This run uses the IHP SG13G2 PDK with a modified .lib file. The gates' delay, capacitance and power values were changed, so the results differ from those of the original IHP SG13G2. The other PDK files (.lef, .gds, wire RC) are unchanged.

`src/rtl/alu_arb.sv`:
```
// Two-requester round-robin front end for a shared, externally supplied ALU.
// Each granted operation spends one cycle in EXEC, captures the result, then one cycle in DONE.
module alu_arb (
  input  logic       clk,
  input  logic       rst,
  input  logic       req0,
  input  logic       req1,
  input  logic [3:0] a0,
  input  logic [3:0] b0,
  input  logic [3:0] a1,
  input  logic [3:0] b1,
  input  logic [2:0] op0,
  input  logic [2:0] op1,
  output logic       gnt0,
  output logic       gnt1,
  output logic [3:0] alu_a,
  output logic [3:0] alu_b,
  output logic [2:0] alu_opt,
  input  logic [3:0] alu_out,
  input  logic       alu_carry,
  input  logic       alu_overflow,
  input  logic       alu_sign,
  input  logic       alu_zero,
  input  logic       alu_parity,
  output logic [3:0] res,
  output logic [4:0] flags,
  output logic       done0,
  output logic       done1,
  output logic       busy
);

  typedef enum logic [1:0] {IDLE, EXEC, DONE} state_t;

  state_t state, state_nx;
  logic   last;   // requester served most recently (1 after reset, so req0 wins the first tie)
  logic   owner;  // requester of the operation in flight
  logic   grant;
  logic   pick;   // 1 selects requester 1

  always_ff @(posedge clk or posedge rst) begin
    if (rst) state <= IDLE;
    else     state <= state_nx;
  end

  always_comb begin
    state_nx = state;
    grant    = 1'b0;
    pick     = 1'b0;
    case (state)
      IDLE: if (req0 || req1) begin
        grant    = 1'b1;
        // A lone requester always wins; on a tie the one not served last wins.
        pick     = req1 && (!req0 || !last);
        state_nx = EXEC;
      end
      EXEC:    state_nx = DONE;
      DONE:    state_nx = IDLE;
      default: state_nx = IDLE;
    endcase
  end

  always_ff @(posedge clk or posedge rst) begin
    if (rst) begin
      gnt0    <= 1'b0;
      gnt1    <= 1'b0;
      done0   <= 1'b0;
      done1   <= 1'b0;
      alu_a   <= '0;
      alu_b   <= '0;
      alu_opt <= '0;
      res     <= '0;
      flags   <= '0;
      last    <= 1'b1;
      owner   <= 1'b0;
    end else begin
      gnt0  <= grant && !pick;
      gnt1  <= grant && pick;
      done0 <= (state == EXEC) && !owner;
      done1 <= (state == EXEC) && owner;
      if (grant) begin
        alu_a   <= pick ? a1  : a0;
        alu_b   <= pick ? b1  : b0;
        alu_opt <= pick ? op1 : op0;
        last    <= pick;
        owner   <= pick;
      end
      if (state == EXEC) begin
        res   <= alu_out;
        flags <= {alu_carry, alu_overflow, alu_sign, alu_zero, alu_parity};
      end
    end
  end

  assign busy = (state != IDLE);

endmodule
```
`config.mk`:
```
export PLATFORM = ihp-sg13g2
export DESIGN_NAME = alu_arb
export DESIGN_NICKNAME = d
export VERILOG_FILES = /design/src/rtl/alu_arb.sv
export SDC_FILE = /design/constraint.sdc
export NUM_CORES = 1
export LEC_CHECK = 0
export ABC_CLOCK_PERIOD_IN_PS = 1200
export BUFFER_PORTS_ARGS = -buffer_cell sg13g2_buf_2
export CAP_MARGIN = 5
export CORE_MARGIN = 24
export CORE_UTILIZATION = 47
export DETAILED_ROUTE_END_ITERATION = 8
export LIB_FILES = /design/modified/sg13g2_stdcell_typ_1p20V_25C.lib
export PLACE_DENSITY = 0.8
export SLEW_MARGIN = 20
export SYNTH_ARGS = -nofsm -noshare
export SYNTH_HDL_FRONTEND = slang
export SYNTH_SLANG_ARGS = --single-unit
export TNS_END_PERCENT = 10
```
`constraint.sdc`:
```
create_clock -name clk -period 1.2 [get_ports clk]
set_clock_uncertainty 0.1 [all_clocks]
set_input_delay 0 -clock clk [delete_from_list [all_inputs] [get_ports clk]]
set_output_delay 0 -clock clk [all_outputs]
set_load 0.05 [all_outputs]
```
`ihp-sg13g2_excerpts/config.mk`:
```
# Excerpt of ihp-sg13g2/config.mk
# A value set with ?= is a default, which the design's own settings replace.
export DONT_USE_CELLS += \
sg13g2_lgcp_1 \
sg13g2_sighold \
sg13g2_slgcp_1 \
sg13g2_dfrbp_2
export IO_PLACER_V ?= Metal2
export IO_PLACER_H ?= Metal3
export CORE_MARGIN ?= 17.5
export PLACE_DENSITY ?= 0.65
export MIN_ROUTING_LAYER    ?= Metal2
export MAX_ROUTING_LAYER    ?= Metal5
```
`ihp-sg13g2_excerpts/tech.lef`:
```
# Excerpt of ihp-sg13g2/lef/sg13g2_tech.lef
LAYER Metal1
  TYPE ROUTING ;
  DIRECTION HORIZONTAL ;
  PITCH 0.42 ;
  WIDTH 0.16 ;
END Metal1
LAYER Metal2
  TYPE ROUTING ;
  DIRECTION VERTICAL ;
  PITCH 0.48 ;
  WIDTH 0.20 ;
END Metal2
LAYER Metal3
  TYPE ROUTING ;
  DIRECTION HORIZONTAL ;
  PITCH 0.42 ;
  WIDTH 0.20 ;
END Metal3
LAYER Metal4
  TYPE ROUTING ;
  DIRECTION VERTICAL ;
  PITCH 0.48 ;
  WIDTH 0.20 ;
END Metal4
LAYER Metal5
  TYPE ROUTING ;
  DIRECTION HORIZONTAL ;
  PITCH 0.42 ;
  WIDTH 0.20 ;
END Metal5
# Excerpt of ihp-sg13g2/lef/sg13g2_stdcell.lef
SITE CoreSite
  CLASS CORE ;
  SIZE 0.48 BY 3.78 ;
END CoreSite
```
`ihp-sg13g2_excerpts/setRC.tcl`:
```
# Excerpt of ihp-sg13g2/setRC.tcl
# kohm/um and pF/um, for estimates until the routed wires are extracted.
set_layer_rc -layer Metal2 -resistance 2.53519E-03 -capacitance 1.69121E-04
set_layer_rc -layer Metal3 -resistance 1.54329E-03 -capacitance 1.82832E-04
set_layer_rc -layer Metal4 -resistance 6.31424E-04 -capacitance 1.66454E-04
set_layer_rc -layer Metal5 -resistance 6.84051E-04 -capacitance 8.57431E-05
set_wire_rc -signal -resistance 2.07259E-03 -capacitance 1.73072E-04
set_wire_rc -clock -resistance 2.48603E-03 -capacitance 1.44812E-04
```
`ihp-sg13g2_excerpts/modified/cells.lib`:
```
/* Modified .lib (not the original IHP SG13G2 values) */
/* An excerpt, not the whole library; the values are the modified ones that the flow read. Cells:
   for some kinds of gate, the type with the most instances after synthesis (run 1). Some cells of
   the worst setup path after layout (run 1) are included. Some of that path's arcs have their delay
   table, with only the index points near the path's slews and loads. The other tables are samples,
   cut to their first index points. Other cells, attributes and tables are omitted. */
/* /design/modified/sg13g2_stdcell_typ_1p20V_25C.lib (modified) */
library (sg13g2_stdcell_typ_1p20V_25C) {
  delay_model : table_lookup;
  capacitive_load_unit (1,pf);
  leakage_power_unit : "1pW";
  time_unit : "1ns";
  voltage_unit : "1V";
  nom_voltage : 1.2;
  power_lut_template (POWER_7x7ds1) {
    variable_1 : input_transition_time;
    variable_2 : total_output_net_capacitance;
  }
  lu_table_template (TIMING_DELAY_7x7ds1) {
    variable_1 : input_net_transition;
    variable_2 : total_output_net_capacitance;
  }
  power_lut_template (passive_POWER_7x1ds1) {
    variable_1 : input_transition_time;
  }
  cell (sg13g2_a21o_1) {
    area : 12.7008;
    cell_leakage_power : 368.83;
    pin (X) {
      direction : "output";
      function : "((A1*A2)+B1)";
      timing () {
        related_pin : "A1";
        timing_sense : positive_unate;
        timing_type : combinational;
        cell_rise (TIMING_DELAY_7x7ds1) {
          index_1 ("0.0186, 0.0966");
          index_2 ("0.001, 0.0234, 0.039");
          values ( \
            "0.0864225, 0.162062, 0.209156", \
            "0.124808, 0.200581, 0.247653" \
          );
        }
      }
    }
    pin (A1) {
      direction : "input";
      capacitance : 0.00309804;
    }
    pin (A2) {
      direction : "input";
      capacitance : 0.00320037;
    }
    pin (B1) {
      direction : "input";
      capacitance : 0.00300006;
    }
  }
  cell (sg13g2_and3_1) {
    area : 12.7008;
    cell_leakage_power : 293.324;
    pin (X) {
      direction : "output";
      function : "(A*B*C)";
      timing () {
        related_pin : "A";
        timing_sense : positive_unate;
        timing_type : combinational;
        cell_rise (TIMING_DELAY_7x7ds1) {
          index_1 ("0.0186, 0.0966");
          index_2 ("0.001, 0.0234, 0.039");
          values ( \
            "0.100688, 0.185369, 0.234608", \
            "0.136304, 0.221556, 0.271117" \
          );
        }
      }
    }
    pin (A) {
      direction : "input";
      capacitance : 0.00251036;
    }
    pin (B) {
      direction : "input";
      capacitance : 0.00248927;
    }
    pin (C) {
      direction : "input";
      capacitance : 0.00249726;
    }
  }
  cell (sg13g2_buf_1) {
    area : 7.2576;
    cell_leakage_power : 167.682;
    pin (X) {
      direction : "output";
      function : "A";
      timing () {
        related_pin : "A";
        timing_sense : positive_unate;
        timing_type : combinational;
        cell_rise (TIMING_DELAY_7x7ds1) {
          index_1 ("0.0186, 0.0966");
          index_2 ("0.039, 0.0648");
          values ( \
            "0.10169, 0.147724", \
            "0.12344, 0.169402" \
          );
        }
      }
    }
    pin (A) {
      direction : "input";
      capacitance : 0.0027387;
    }
  }
  cell (sg13g2_dfrbpq_1) {
    area : 48.9888;
    cell_leakage_power : 1388.6;
    pin (Q) {
      direction : "output";
      function : "IQ";
      timing () {
        related_pin : "CLK";
        timing_sense : non_unate;
        timing_type : rising_edge;
        cell_fall (TIMING_DELAY_7x7ds1) {
          index_1 ("0.0186, 0.0966, 0.174");
          index_2 ("0.001, 0.0234, 0.039");
          values ( \
            "0.183599, 0.24885, 0.29004", \
            "0.228354, 0.293755, 0.335108", \
            "0.258441, 0.323807, 0.365115" \
          );
        }
      }
    }
    pin (CLK) {
      direction : "input";
      capacitance : 0.00354519;
      internal_power () {
        rise_power (passive_POWER_7x1ds1) {
          index_1 ("0.0186, 0.0966, 0.174");
          values ( \
            "0.00905838, 0.00874161, 0.00876326" \
          );
        }
      }
    }
    pin (D) {
      direction : "input";
      capacitance : 0.00181711;
    }
    pin (RESET_B) {
      direction : "input";
      capacitance : 0.00651092;
    }
    ff (IQ,IQN) {
      clear : "RESET_B'";
      clocked_on : "CLK";
      next_state : "D";
    }
  }
  cell (sg13g2_dlygate4sd3_1) {
    area : 16.3296;
    pin (X) {
      direction : "output";
      function : "A";
      timing () {
        related_pin : "A";
        timing_sense : positive_unate;
        timing_type : combinational;
        cell_fall (TIMING_DELAY_7x7ds1) {
          index_1 ("0.0966, 0.174, 0.3294");
          index_2 ("0.001, 0.0234");
          values ( \
            "0.257328, 0.307311", \
            "0.28046, 0.330483", \
            "0.319434, 0.369456" \
          );
        }
      }
    }
    pin (A) {
      direction : "input";
      capacitance : 0.00181712;
    }
  }
  cell (sg13g2_inv_1) {
    area : 5.4432;
    cell_leakage_power : 151.208;
    pin (Y) {
      direction : "output";
      function : "!(A)";
      timing () {
        related_pin : "A";
        timing_sense : negative_unate;
        timing_type : combinational;
        cell_rise (TIMING_DELAY_7x7ds1) {
          index_1 ("0.0186, 0.0966");
          index_2 ("0.001, 0.0234, 0.039");
          values ( \
            "0.0238551, 0.0984804, 0.148639", \
            "0.0462067, 0.14776, 0.199917" \
          );
        }
      }
    }
    pin (A) {
      direction : "input";
      capacitance : 0.00344094;
    }
  }
  cell (sg13g2_mux2_1) {
    area : 18.144;
    cell_leakage_power : 443.41;
    pin (X) {
      direction : "output";
      function : "(!S*A0)+(S*A1)";
      timing () {
        related_pin : "A0";
        timing_sense : positive_unate;
        timing_type : combinational;
        cell_rise (TIMING_DELAY_7x7ds1) {
          index_1 ("0.0186, 0.0966");
          index_2 ("0.001, 0.0234");
          values ( \
            "0.0544337, 0.103091", \
            "0.0789026, 0.127789" \
          );
        }
      }
      internal_power () {
        related_pin : "S";
        rise_power (POWER_7x7ds1) {
          index_1 ("0.0186, 0.0966");
          index_2 ("0.001, 0.0234");
          values ( \
            "0.0121629, 0.0126729", \
            "0.0120405, 0.0125246" \
          );
        }
      }
    }
    pin (A0) {
      direction : "input";
      capacitance : 0.00339227;
    }
    pin (A1) {
      direction : "input";
      capacitance : 0.00351922;
    }
    pin (S) {
      direction : "input";
      capacitance : 0.00616138;
    }
  }
  cell (sg13g2_nand3_1) {
    area : 9.072;
    pin (Y) {
      direction : "output";
      function : "!(A*B*C)";
      timing () {
        related_pin : "A";
        timing_sense : negative_unate;
        timing_type : combinational;
        cell_rise (TIMING_DELAY_7x7ds1) {
          index_1 ("0.0186, 0.0966, 0.174");
          index_2 ("0.001, 0.0234");
          values ( \
            "0.0194701, 0.0679343", \
            "0.0374636, 0.1006", \
            "0.0463923, 0.126557" \
          );
        }
      }
    }
    pin (A) {
      direction : "input";
      capacitance : 0.00316775;
    }
    pin (B) {
      direction : "input";
      capacitance : 0.00331044;
    }
    pin (C) {
      direction : "input";
      capacitance : 0.00327709;
    }
  }
  cell (sg13g2_nand4_1) {
    area : 10.8864;
    cell_leakage_power : 180.396;
    pin (Y) {
      direction : "output";
      function : "!(A*B*C*D)";
      timing () {
        related_pin : "C";
        timing_sense : negative_unate;
        timing_type : combinational;
        cell_fall (TIMING_DELAY_7x7ds1) {
          index_1 ("0.0966, 0.174, 0.3294");
          index_2 ("0.001, 0.0234, 0.039");
          values ( \
            "0.0796784, 0.218198, 0.31162", \
            "0.0932999, 0.238009, 0.331959", \
            "0.11342, 0.273593, 0.370543" \
          );
        }
      }
      internal_power () {
        related_pin : "D";
        rise_power (POWER_7x7ds1) {
          index_1 ("0.0186, 0.0966");
          index_2 ("0.001, 0.0234");
          values ( \
            "0.0024789, 0.00243908", \
            "0.00226415, 0.00235072" \
          );
        }
      }
    }
    pin (A) {
      direction : "input";
      capacitance : 0.00315813;
    }
    pin (B) {
      direction : "input";
      capacitance : 0.00331137;
    }
    pin (C) {
      direction : "input";
      capacitance : 0.00333198;
    }
    pin (D) {
      direction : "input";
      capacitance : 0.00329927;
    }
  }
  cell (sg13g2_nor2_2) {
    area : 10.8864;
    pin (Y) {
      direction : "output";
      function : "!(A+B)";
      timing () {
        related_pin : "B";
        timing_sense : negative_unate;
        timing_type : combinational;
        cell_rise (TIMING_DELAY_7x7ds1) {
          index_1 ("0.0186, 0.0966, 0.174");
          index_2 ("0.001, 0.0234");
          values ( \
            "0.0338564, 0.108256", \
            "0.0562275, 0.145234", \
            "0.0677391, 0.176158" \
          );
        }
      }
    }
    pin (A) {
      direction : "input";
      capacitance : 0.00696398;
    }
    pin (B) {
      direction : "input";
      capacitance : 0.00672518;
    }
  }
  cell (sg13g2_nor2b_1) {
    area : 9.072;
    cell_leakage_power : 338.671;
    pin (Y) {
      direction : "output";
      function : "!(A+!B_N)";
    }
    pin (A) {
      direction : "input";
      capacitance : 0.00350818;
    }
    pin (B_N) {
      direction : "input";
      capacitance : 0.00271912;
    }
  }
  cell (sg13g2_o21ai_1) {
    area : 9.072;
    cell_leakage_power : 239.35;
    pin (Y) {
      direction : "output";
      function : "!((A1+A2)*B1)";
      timing () {
        related_pin : "A1";
        timing_sense : negative_unate;
        timing_type : combinational;
        cell_rise (TIMING_DELAY_7x7ds1) {
          index_1 ("0.0186, 0.0966");
          index_2 ("0.001, 0.0234, 0.039");
          values ( \
            "0.0594889, 0.199028, 0.294576", \
            "0.08486, 0.227868, 0.323668" \
          );
        }
      }
    }
    pin (A1) {
      direction : "input";
      capacitance : 0.00424815;
    }
    pin (A2) {
      direction : "input";
      capacitance : 0.00420916;
    }
    pin (B1) {
      direction : "input";
      capacitance : 0.00404413;
    }
  }
}
```
# results with the modified .lib
## Word-level counts from Yosys, hierarchy flattened

Index checks and enable logic that the tools add are counted.
W data, S select, Z words.

- Register bits: 28
- Input port bits: 35
- Output and inout bits: 25
- Word-level logic and storage cells: 36

- Equal/unequal tests: 2
- Mux-type cells: 9
- Reduce and logical (&&, ||, !) cells: 13

Operator list:

| cell | number |
|---|---|
| $mux W4 | 2 |
| $logic_and A1 B1 Y1 | 5 |
| $logic_not A1 Y1 | 4 |
| $mux W1 | 4 |
| $pmux W2 S2 | 1 |
| $mux W3 | 1 |
| $eq A2 B1 Y1 const B | 1 |
| $logic_not A2 Y1 | 1 |
| $logic_or A1 B1 Y1 | 2 |
| $mux W2 | 1 |
| $ne A2 B2 Y1 const B | 1 |
| $reduce_bool A2 Y1 | 1 |

## Longest topological paths before layout

Gate-level depths: netlist (run 1).

- Depth after elaboration: 7
- Mapped depth: 5

## Least setup slack after synthesis (run 1)

Ideal clock, no wire load.

- Kind: reg2reg
- Start point: reg state[1]
- End point: reg alu_a[0]
- Library setup time: 0.147 ns
- Arrival: 0.689 ns
- Required time: 0.953 ns
- Setup slack: 0.264 ns
- Stages on the path, launching flop included: 6
- Path buffers: 1
- Clock period less this slack: 0.936 ns
- Path through: dfrbpq_1 -> nor2_2 -> inv_2 -> buf_2 -> o21ai_1 -> nand3_1

- Cells in the longest elaborated chain, start to end: 3

Ends and longest elaborated chain:

| element | line | source |
|---|---|---|
| start: declaration | 34 | `state_t state, state_nx;` |
| start signal: assignment | 42 | `else state <= state_nx;` |
| $logic_not A2 Y1 * | 49 | `case (state)` |
| $mux W1 | 49 |  |
| $mux W4 | 81 | `alu_a <= pick ? a1 : a0;` |
| end signal: assignment | 81 |  |
| end: declaration | 16 | `output logic [3:0] alu_a,` |

Mark *: on every way between the ends. The rest lies on a longest branch, timed or not.
A chain may end at the register's enable or synchronous reset.

## Worst setup path after layout (run 1)

- Start point: reg state[1]
- End point: reg alu_b[2]

- Cells in the longest elaborated chain, start to end: 3

Ends and longest elaborated chain:

| element | line | source |
|---|---|---|
| $logic_not A2 Y1 * | 49 |  |
| $mux W1 | 49 |  |
| $mux W4 | 82 | `alu_b <= pick ? b1 : b0;` |
| end signal: assignment | 82 |  |
| end: declaration | 17 | `output logic [3:0] alu_b,` |

Marked as above.

## The excerpt's cells in the synthesized netlist (run 1)

Instances and area:

| library cell | number | area (um^2) |
|---|---|---|
| dfrbpq_1 | 28 | 1371.7 |
| nand4_1 | 22 | 239.5 |
| nand3_1 | 11 | 99.8 |
| o21ai_1 | 11 | 99.8 |
| mux2_1 | 9 | 163.3 |
| buf_1 | 8 | 58.1 |
| a21o_1 | 2 | 25.4 |
| and3_1 | 2 | 25.4 |
| nor2b_1 | 2 | 18.1 |
| inv_1 | 2 | 10.9 |
| nor2_2 | 1 | 10.9 |
| types not in the excerpt (6) | 7 | 58.1 |
| all cells | 105 | 2180.9 |

## Worst setup path after layout (run 1), arc by arc

Extracted parasitics: loads include the wires, and delays are computed at the effective capacitance, not at the whole load.

- Kind: reg2reg
- Clock arrival at the launching flip-flop: 0.1320 ns

Arc by arc:

| library cell | pins | edges | wire delay to the input (ns) | input transition (ns) | fanout | output load (pF) | arc delay (ns) |
|---|---|---|---|---|---|---|---|
| dfrbpq_1 | CLK -> Q | rise -> fall | 0.0000 | 0.0567 | 2 | 0.0171 | 0.2521 |
| nor2_2 | B -> Y | fall -> rise | 0.0002 | 0.0717 | 4 | 0.0155 | 0.1038 |
| buf_1 | A -> X | rise -> rise | 0.0001 | 0.0937 | 8 | 0.0393 | 0.1227 |
| nand4_1 | C -> Y | rise -> fall | 0.0003 | 0.1059 | 1 | 0.0090 | 0.1310 |
| dlygate4sd3_1 | A -> X | fall -> fall | 0.0002 | 0.1016 | 1 | 0.0056 | 0.2691 |
| nand3_1 | A -> Y | fall -> rise | 0.0001 | 0.0282 | 1 | 0.0051 | 0.0308 |

- Arrival: 1.0425 ns
- Required time: 1.0929 ns
- Setup slack: 0.0504 ns

# results with the modified .lib
==> results.py, run 1 <==
metrics = {
    "placed_design": {
        "dp.cells": 170,
        "port_buffers": 59,
        "gp_congestion": 0.526,
        "dpl.hpwl_um": 4510,
    },
    "drt": {
        "wl_um": 6840,
        "antenna_left": 0,
        "wl_per_cell_um": 32.1,
        "drtPass1Iterations": 4,
        "drc": 0,
        "vias": 1392,
        "first_iter_violations": 166,
        "viasPerCell": 6.54,
    },
    "critical_path": {
        "crit_arrival_ns": 1.04,
        "crit_fanout": 8,
        "slowest_delay_ns": 0.27,
        "r2r-start": "state[1]$_DFFE_PP0P_",
        "critPathTopFamily": "buffers and inverters",
        "start_kind": "register",
        "crit_buf_inv": 2,
        "startpoint": "state[1]$_DFFE_PP0P_",
        "criticalPathCategory": "reg2reg",
        "cp_slowest_cell": "dlygate4sd3_1",
        "cp.required_ns": 1.09,
        "crit_path_cell_trace": "nor2_2, buf_1, nand4_1, dlygate4sd3_1, nand3_1",
        "critPathCaptureType": "register",
    },
    "floorplanning": {
        "fp.dieH_um": 116,
        "die_area_mm2": 0.0135,
        "ios": 60,
        "num_rows": 17,
        "start_util": 0.501,
        "fp.dieW_um": 116,
        "core_mm2": 0.00435,
        "tapCellCount": 0,
    },
    "finish": {
        "fill_cells": 156,
        "syn2layout_area_growth_pct": 56.8,
        "num_antenna_cells": 0,
        "multiInputGateArea_um2": 724,
        "final_cells": 213,
        "num-nets-final": 250,
        "drive_gt1_frac": 0.324,
        "final_common_cell": "buf_2",
        "final_cell_mix": "buf_2 (67), dlygate4sd3_1 (37), dfrbpq_1 (28)",
        "regArea_mm2": 0.00137,
    },
    "pwr": {
        "ir_drop_mv": 6.85,
        "pwr-share-comb": 0.495,
        "sw_frac_of_total": 0.410,
        "sequentialPowerShare": 0.430,
        "powerDensity_mw_per_mm2": 1160,
        "switchingPower_mw": 1.63,
        "p_total_mw": 3.97,
        "power.internal_mw": 2.34,
        "p_clk_frac": 0.075,
        "p_leak_nw": 175,
    },
    "global_routing": {
        "grt.total_usage": 0.0699,
        "antenna_found_initial": 0,
        "grt_pass1_wl_um": 10300,
        "grt_pass1_vias": 1359,
        "grt_max_degree": 9,
        "grt_overflow": 0,
    },
    "synth": {
        "yosys_warnings": 1,
        "synth_seq_cells": 28,
        "yosysSeqAreaShare": 0.629,
        "synthTopCellsByArea": "dfrbpq_1 (63%), nand4_1 (11%), mux2_1 (7.5%)",
        "syn_inst": 105,
        "synth_top_area_frac": 0.629,
        "yosys.area.top_type": "dfrbpq_1",
        "syn_area_mm2": 0.00218,
        "syn_area_per_cell_um2": 20.8,
        "synth_fp_nets": 140,
        "synth_cell_types": 17,
    },
    "clock_tree": {
        "insertion_delay_ns": 0.13,
        "cts_root_buf": "buf_2",
        "cts_sinks": 28,
        "clkTransAtPathRegs_ns": 0.06,
        "clockBufferDepth": 2,
        "htree_levels": 2,
        "cts_tree": "built",
        "cts_buffers": 5,
    },
    "timing": {
        "layout_min_cycle_time_ns": 1.15,
        "timing.hold.ws_ns": 0.124,
        "finalCritPeriodShare": 0.958,
        "tightest_slew_ns": 0.337,
        "finalHoldViolCount": 0,
        "tns_ns": 0,
        "grt_setup_unrepaired": "false",
        "fmaxAchievable_mhz": 870,
        "slew_headroom": 0.866,
        "finalSetupViolations": 0,
        "slew_viol_final": 0,
        "drv_fanout": 0,
    },
    "job": {
        "cap_violations": 0,
    },
    "worst_hold_path": {
        "min_path_type": "in2async",
    },
    "run_status": {
        "status": "complete, no violations",
    },
}
==> kinds of logic after synthesis <==
family,Yosys count,share of synthesized area
AND/OR/NAND/NOR,43,0.200
buffers and inverters,12,0.0391
AO/OA/AOI/OAI,13,0.0574
flip-flops,28,0.629
multiplexers,9,0.0749
==> synthesized netlist by cell type <==
library cell,n
nor2_2,1
o21ai_1,11
and2_1,1
nor2_1,1
buf_1,8
nand2b_1,2
dfrbpq_1,28
and3_1,2
inv_2,1
nand4_1,22
mux2_1,9
nor2b_1,2
buf_2,1
inv_1,2
nand2_1,1
a21o_1,2
nand3_1,11
==> power by group through the flow <==
stage | sequential [mW] | clock [mW] | combinational, mW
after floorplan | 2.27 | 0 | 0.676
after global placement | 1.70 | 0 | 1.77
after detailed placement | 1.72 | 0 | 1.79
after CTS | 1.69 | 0.302 | 1.91
after global routing | 1.73 | 0.336 | 2.08
final | 1.71 | 0.299 | 1.97
==> final timing paths <==
check                      slack [ns]  cells past startpoint                   end
hold / removal                   0.12                      2        gnt0$_DFF_PP0_
hold reg to reg                  0.24                      1  flags[2]$_DFFE_PP0P_
setup / recovery                 0.05                      5  alu_b[2]$_DFFE_PP0P_
max in group asynchronous        0.63                      4  flags[2]$_DFFE_PP0P_
setup reg to reg                 0.05                      5  alu_b[2]$_DFFE_PP0P_
min in group clk                 0.14                      3  flags[1]$_DFFE_PP0P_
==> per-layer routing <==
layer   global-route usage  wire, um  vias to the layer above
Metal2               0.206      3740                      670
Metal4             0.00239       609                        2
Metal3              0.0863      2490                       90
Metal5                   0        13                        -
Metal1                   -         -                      630
==> layout make-up <==
type,instances,share of cell area
Sequential cell,28,0.401
Timing Repair Buffer,112,0.369
Multi-Input combinational cell,65,0.212
Clock buffer,5,0.0133
Inverter,3,0.00531
==> sequential cells by signal (all words and copies together) (netlist names), 2 cells and up <==
| name | flops |
|---|---|
| res | 4 |
| flags | 5 |
| alu_b | 4 |
| alu_opt | 3 |
| state | 2 |
| alu_a | 4 |
==> stage by stage <==
step	util	cell area, um2	setup slack, ns
after floorplan	-	2180	0.102
after global placement	0.635	2760	0.229
after detailed placement	0.635	2760	0.149
after CTS	0.784	3410	0.0529
after global routing	0.786	3420	0.0138
final	0.786	3420	0.0504
==> repair_timing <==
| action | CTS | global route |
|---|---|---|
| hold buffers | 37 | 0 |
| endpoints found under the hold margin | 22 | 0 |
| setup buffers | 0 | 1 |
| resized for setup | 0 | 0 |
| setup endpoints to repair | 0 | 5 |
(Power assumes the default switching activity.)
==> run 2: changes to the inputs <==
Settings changed: PLACE_DENSITY 0.8 to default, PLACE_DENSITY_LB_ADDON from default to 0.2.
# results with the modified .lib
==> results.py, run 2 (synthesized netlist as in run 1, its figures left out) <==
metrics = {
    "floorplanning": {
        "ios": 60,
        "fp.dieH_um": 116,
        "fp.dieW_um": 116,
        "num_rows": 17,
        "die_area_mm2": 0.0135,
        "core_mm2": 0.00435,
        "tapCellCount": 0,
        "start_util": 0.501,
    },
    "critical_path": {
        "ff2ff_path_depth": 6,
        "crit_arrival_ns": 1.07,
        "criticalPathCategory": "reg2reg",
        "cp.required_ns": 1.10,
        "cp_slowest_cell": "dlygate4sd3_1",
        "critPathCaptureType": "register",
        "r2r_setup_slack_ns": 0.03,
        "start_kind": "register",
        "slowest_delay_ns": 0.25,
        "crit_path_cell_trace": "nor2_2, buf_2, buf_1, nand4_1, nand3_1, dlygate4sd3_1",
        "crit_fanout": 8,
    },
    "drt": {
        "drc": 0,
        "viasPerCell": 5.95,
        "antenna_left": 0,
        "wl_um": 6330,
        "first_iter_violations": 103,
        "vias": 1280,
        "drtPass1Iterations": 4,
        "wl_per_cell_um": 29.5,
    },
    "clock_tree": {
        "htree_levels": 2,
        "clockBufferDepth": 2,
        "cts_root_buf": "buf_2",
        "clkTransAtPathRegs_ns": 0.06,
        "insertion_delay_ns": 0.13,
        "cts_sinks": 28,
        "cts_buffers": 5,
        "cts_tree": "built",
        "cts_resized": 0,
    },
    "timing": {
        "tns_ns": 0,
        "fmaxAchievable_mhz": 855,
        "drv_fanout": 0,
        "finalHoldViolCount": 0,
        "slew_viol_final": 0,
        "finalCritPeriodShare": 0.974,
        "layout_min_cycle_time_ns": 1.17,
        "finalSetupViolations": 0,
        "tightest_slew_ns": 0.241,
        "slew_headroom": 0.904,
    },
    "worst_hold_path": {
        "min_path_type": "in2reg",
        "hold_depth": 3,
    },
    "finish": {
        "syn2layout_area_growth_pct": 56.9,
        "final_cell_mix": "buf_2 (65), dlygate4sd3_1 (36), dfrbpq_1 (28)",
        "regMostFlops": "flags",
        "drive_gt1_frac": 0.312,
        "largest_reg_flops": 5,
        "final_common_cell": "buf_2",
        "num_antenna_cells": 0,
        "num-nets-final": 252,
        "final_cells": 215,
    },
    "run_status": {
        "status": "complete, no violations",
    },
    "pwr": {
        "powerDensity_mw_per_mm2": 1180,
        "ir_drop_mv": 8.41,
        "p_leak_nw": 171,
    },
    "global_routing": {
        "grt.total_usage": 0.0635,
        "grt_pass1_wl_um": 9400,
        "grt_overflow": 0,
        "grt_max_degree": 9,
        "grt_pass1_vias": 1276,
        "antenna_found_initial": 0,
    },
    "placed_design": {
        "port_buffers": 59,
        "gp_congestion": 0.558,
        "dpl.hpwl_um": 4560,
        "dp.cells": 172,
    },
    "job": {
        "cap_violations": 0,
    },
}
run 2: cell types whose count changed in the layout (fill, tap and decap cells not counted):
cell,before,now
buf_2,67,65
buf_1,13,18
dlygate4sd3_1,37,36
run 2: timing repair:
item / 4_1_cts / 5_1_grt
setup endpoints to repair: 0 / 3
hold endpoints to repair: 22 / 0
hold buffers: 36 / 0
setup buffers: 0 / 2
run 2: path summary, 6_finish.rpt:
path                                        endpoint                  from
worst max-delay path            alu_b[2]$_DFFE_PP0P_  state[0]$_DFFE_PP0P_
worst min-delay path              res[2]$_DFFE_PP0P_            alu_out[2]
worst max register to register  alu_b[2]$_DFFE_PP0P_  state[0]$_DFFE_PP0P_
worst min register to register       done0$_DFF_PP0_     owner$_DFFE_PP0P_
max in group asynchronous         res[1]$_DFFE_PP0P_                   rst
min in group asynchronous         res[3]$_DFFE_PP0P_                   rst
run 2: final cells by class:
cell class | count | area [um2]
clock buffers | 5 | 45.4
fillers | 169 | 927
inverters | 3 | 18.1
multi-input cells | 65 | 724
flip-flops and latches | 28 | 1370
repair buffers | 114 | 1260
run 2: per-stage QoR:
step                utilization  setup slack (ns)  hold WS (ns)  cell area [um2]  total power [mW]
floorplan                     -             0.102       0.00760             2180              2.95
global placement          0.637             0.251        0.0498             2770              3.47
detailed placement        0.637             0.172        0.0516             2770              3.52
CTS                       0.783            0.0771         0.143             3410              3.98
global route              0.787           -0.0185         0.138             3420              4.21
finish                    0.787            0.0310         0.146             3420              4.03
run 2: metal layers:
metal	global-route usage	part of all wire	wire length, um	vias up
Metal1	-	-	-	635
Metal2	0.184	0.59	3740	596
Metal3	0.0814	0.37	2360	49
Metal4	0.00137	0.036	229	0
Metal5	0	0	0	-
run 2: power breakdown:
group          internal [mW]  switching [mW]  total (mW)
registers               1.53           0.165        1.70
logic                  0.785            1.24        2.03
clock network         0.0932           0.207       0.301
run 2: critical path, delay by kind of cell (launching register included):
family / cells / cell delay [ns]
flip-flops: 1 / 0.23
AND/OR/NAND/NOR: 3 / 0.27
buffers and inverters: 3 / 0.42
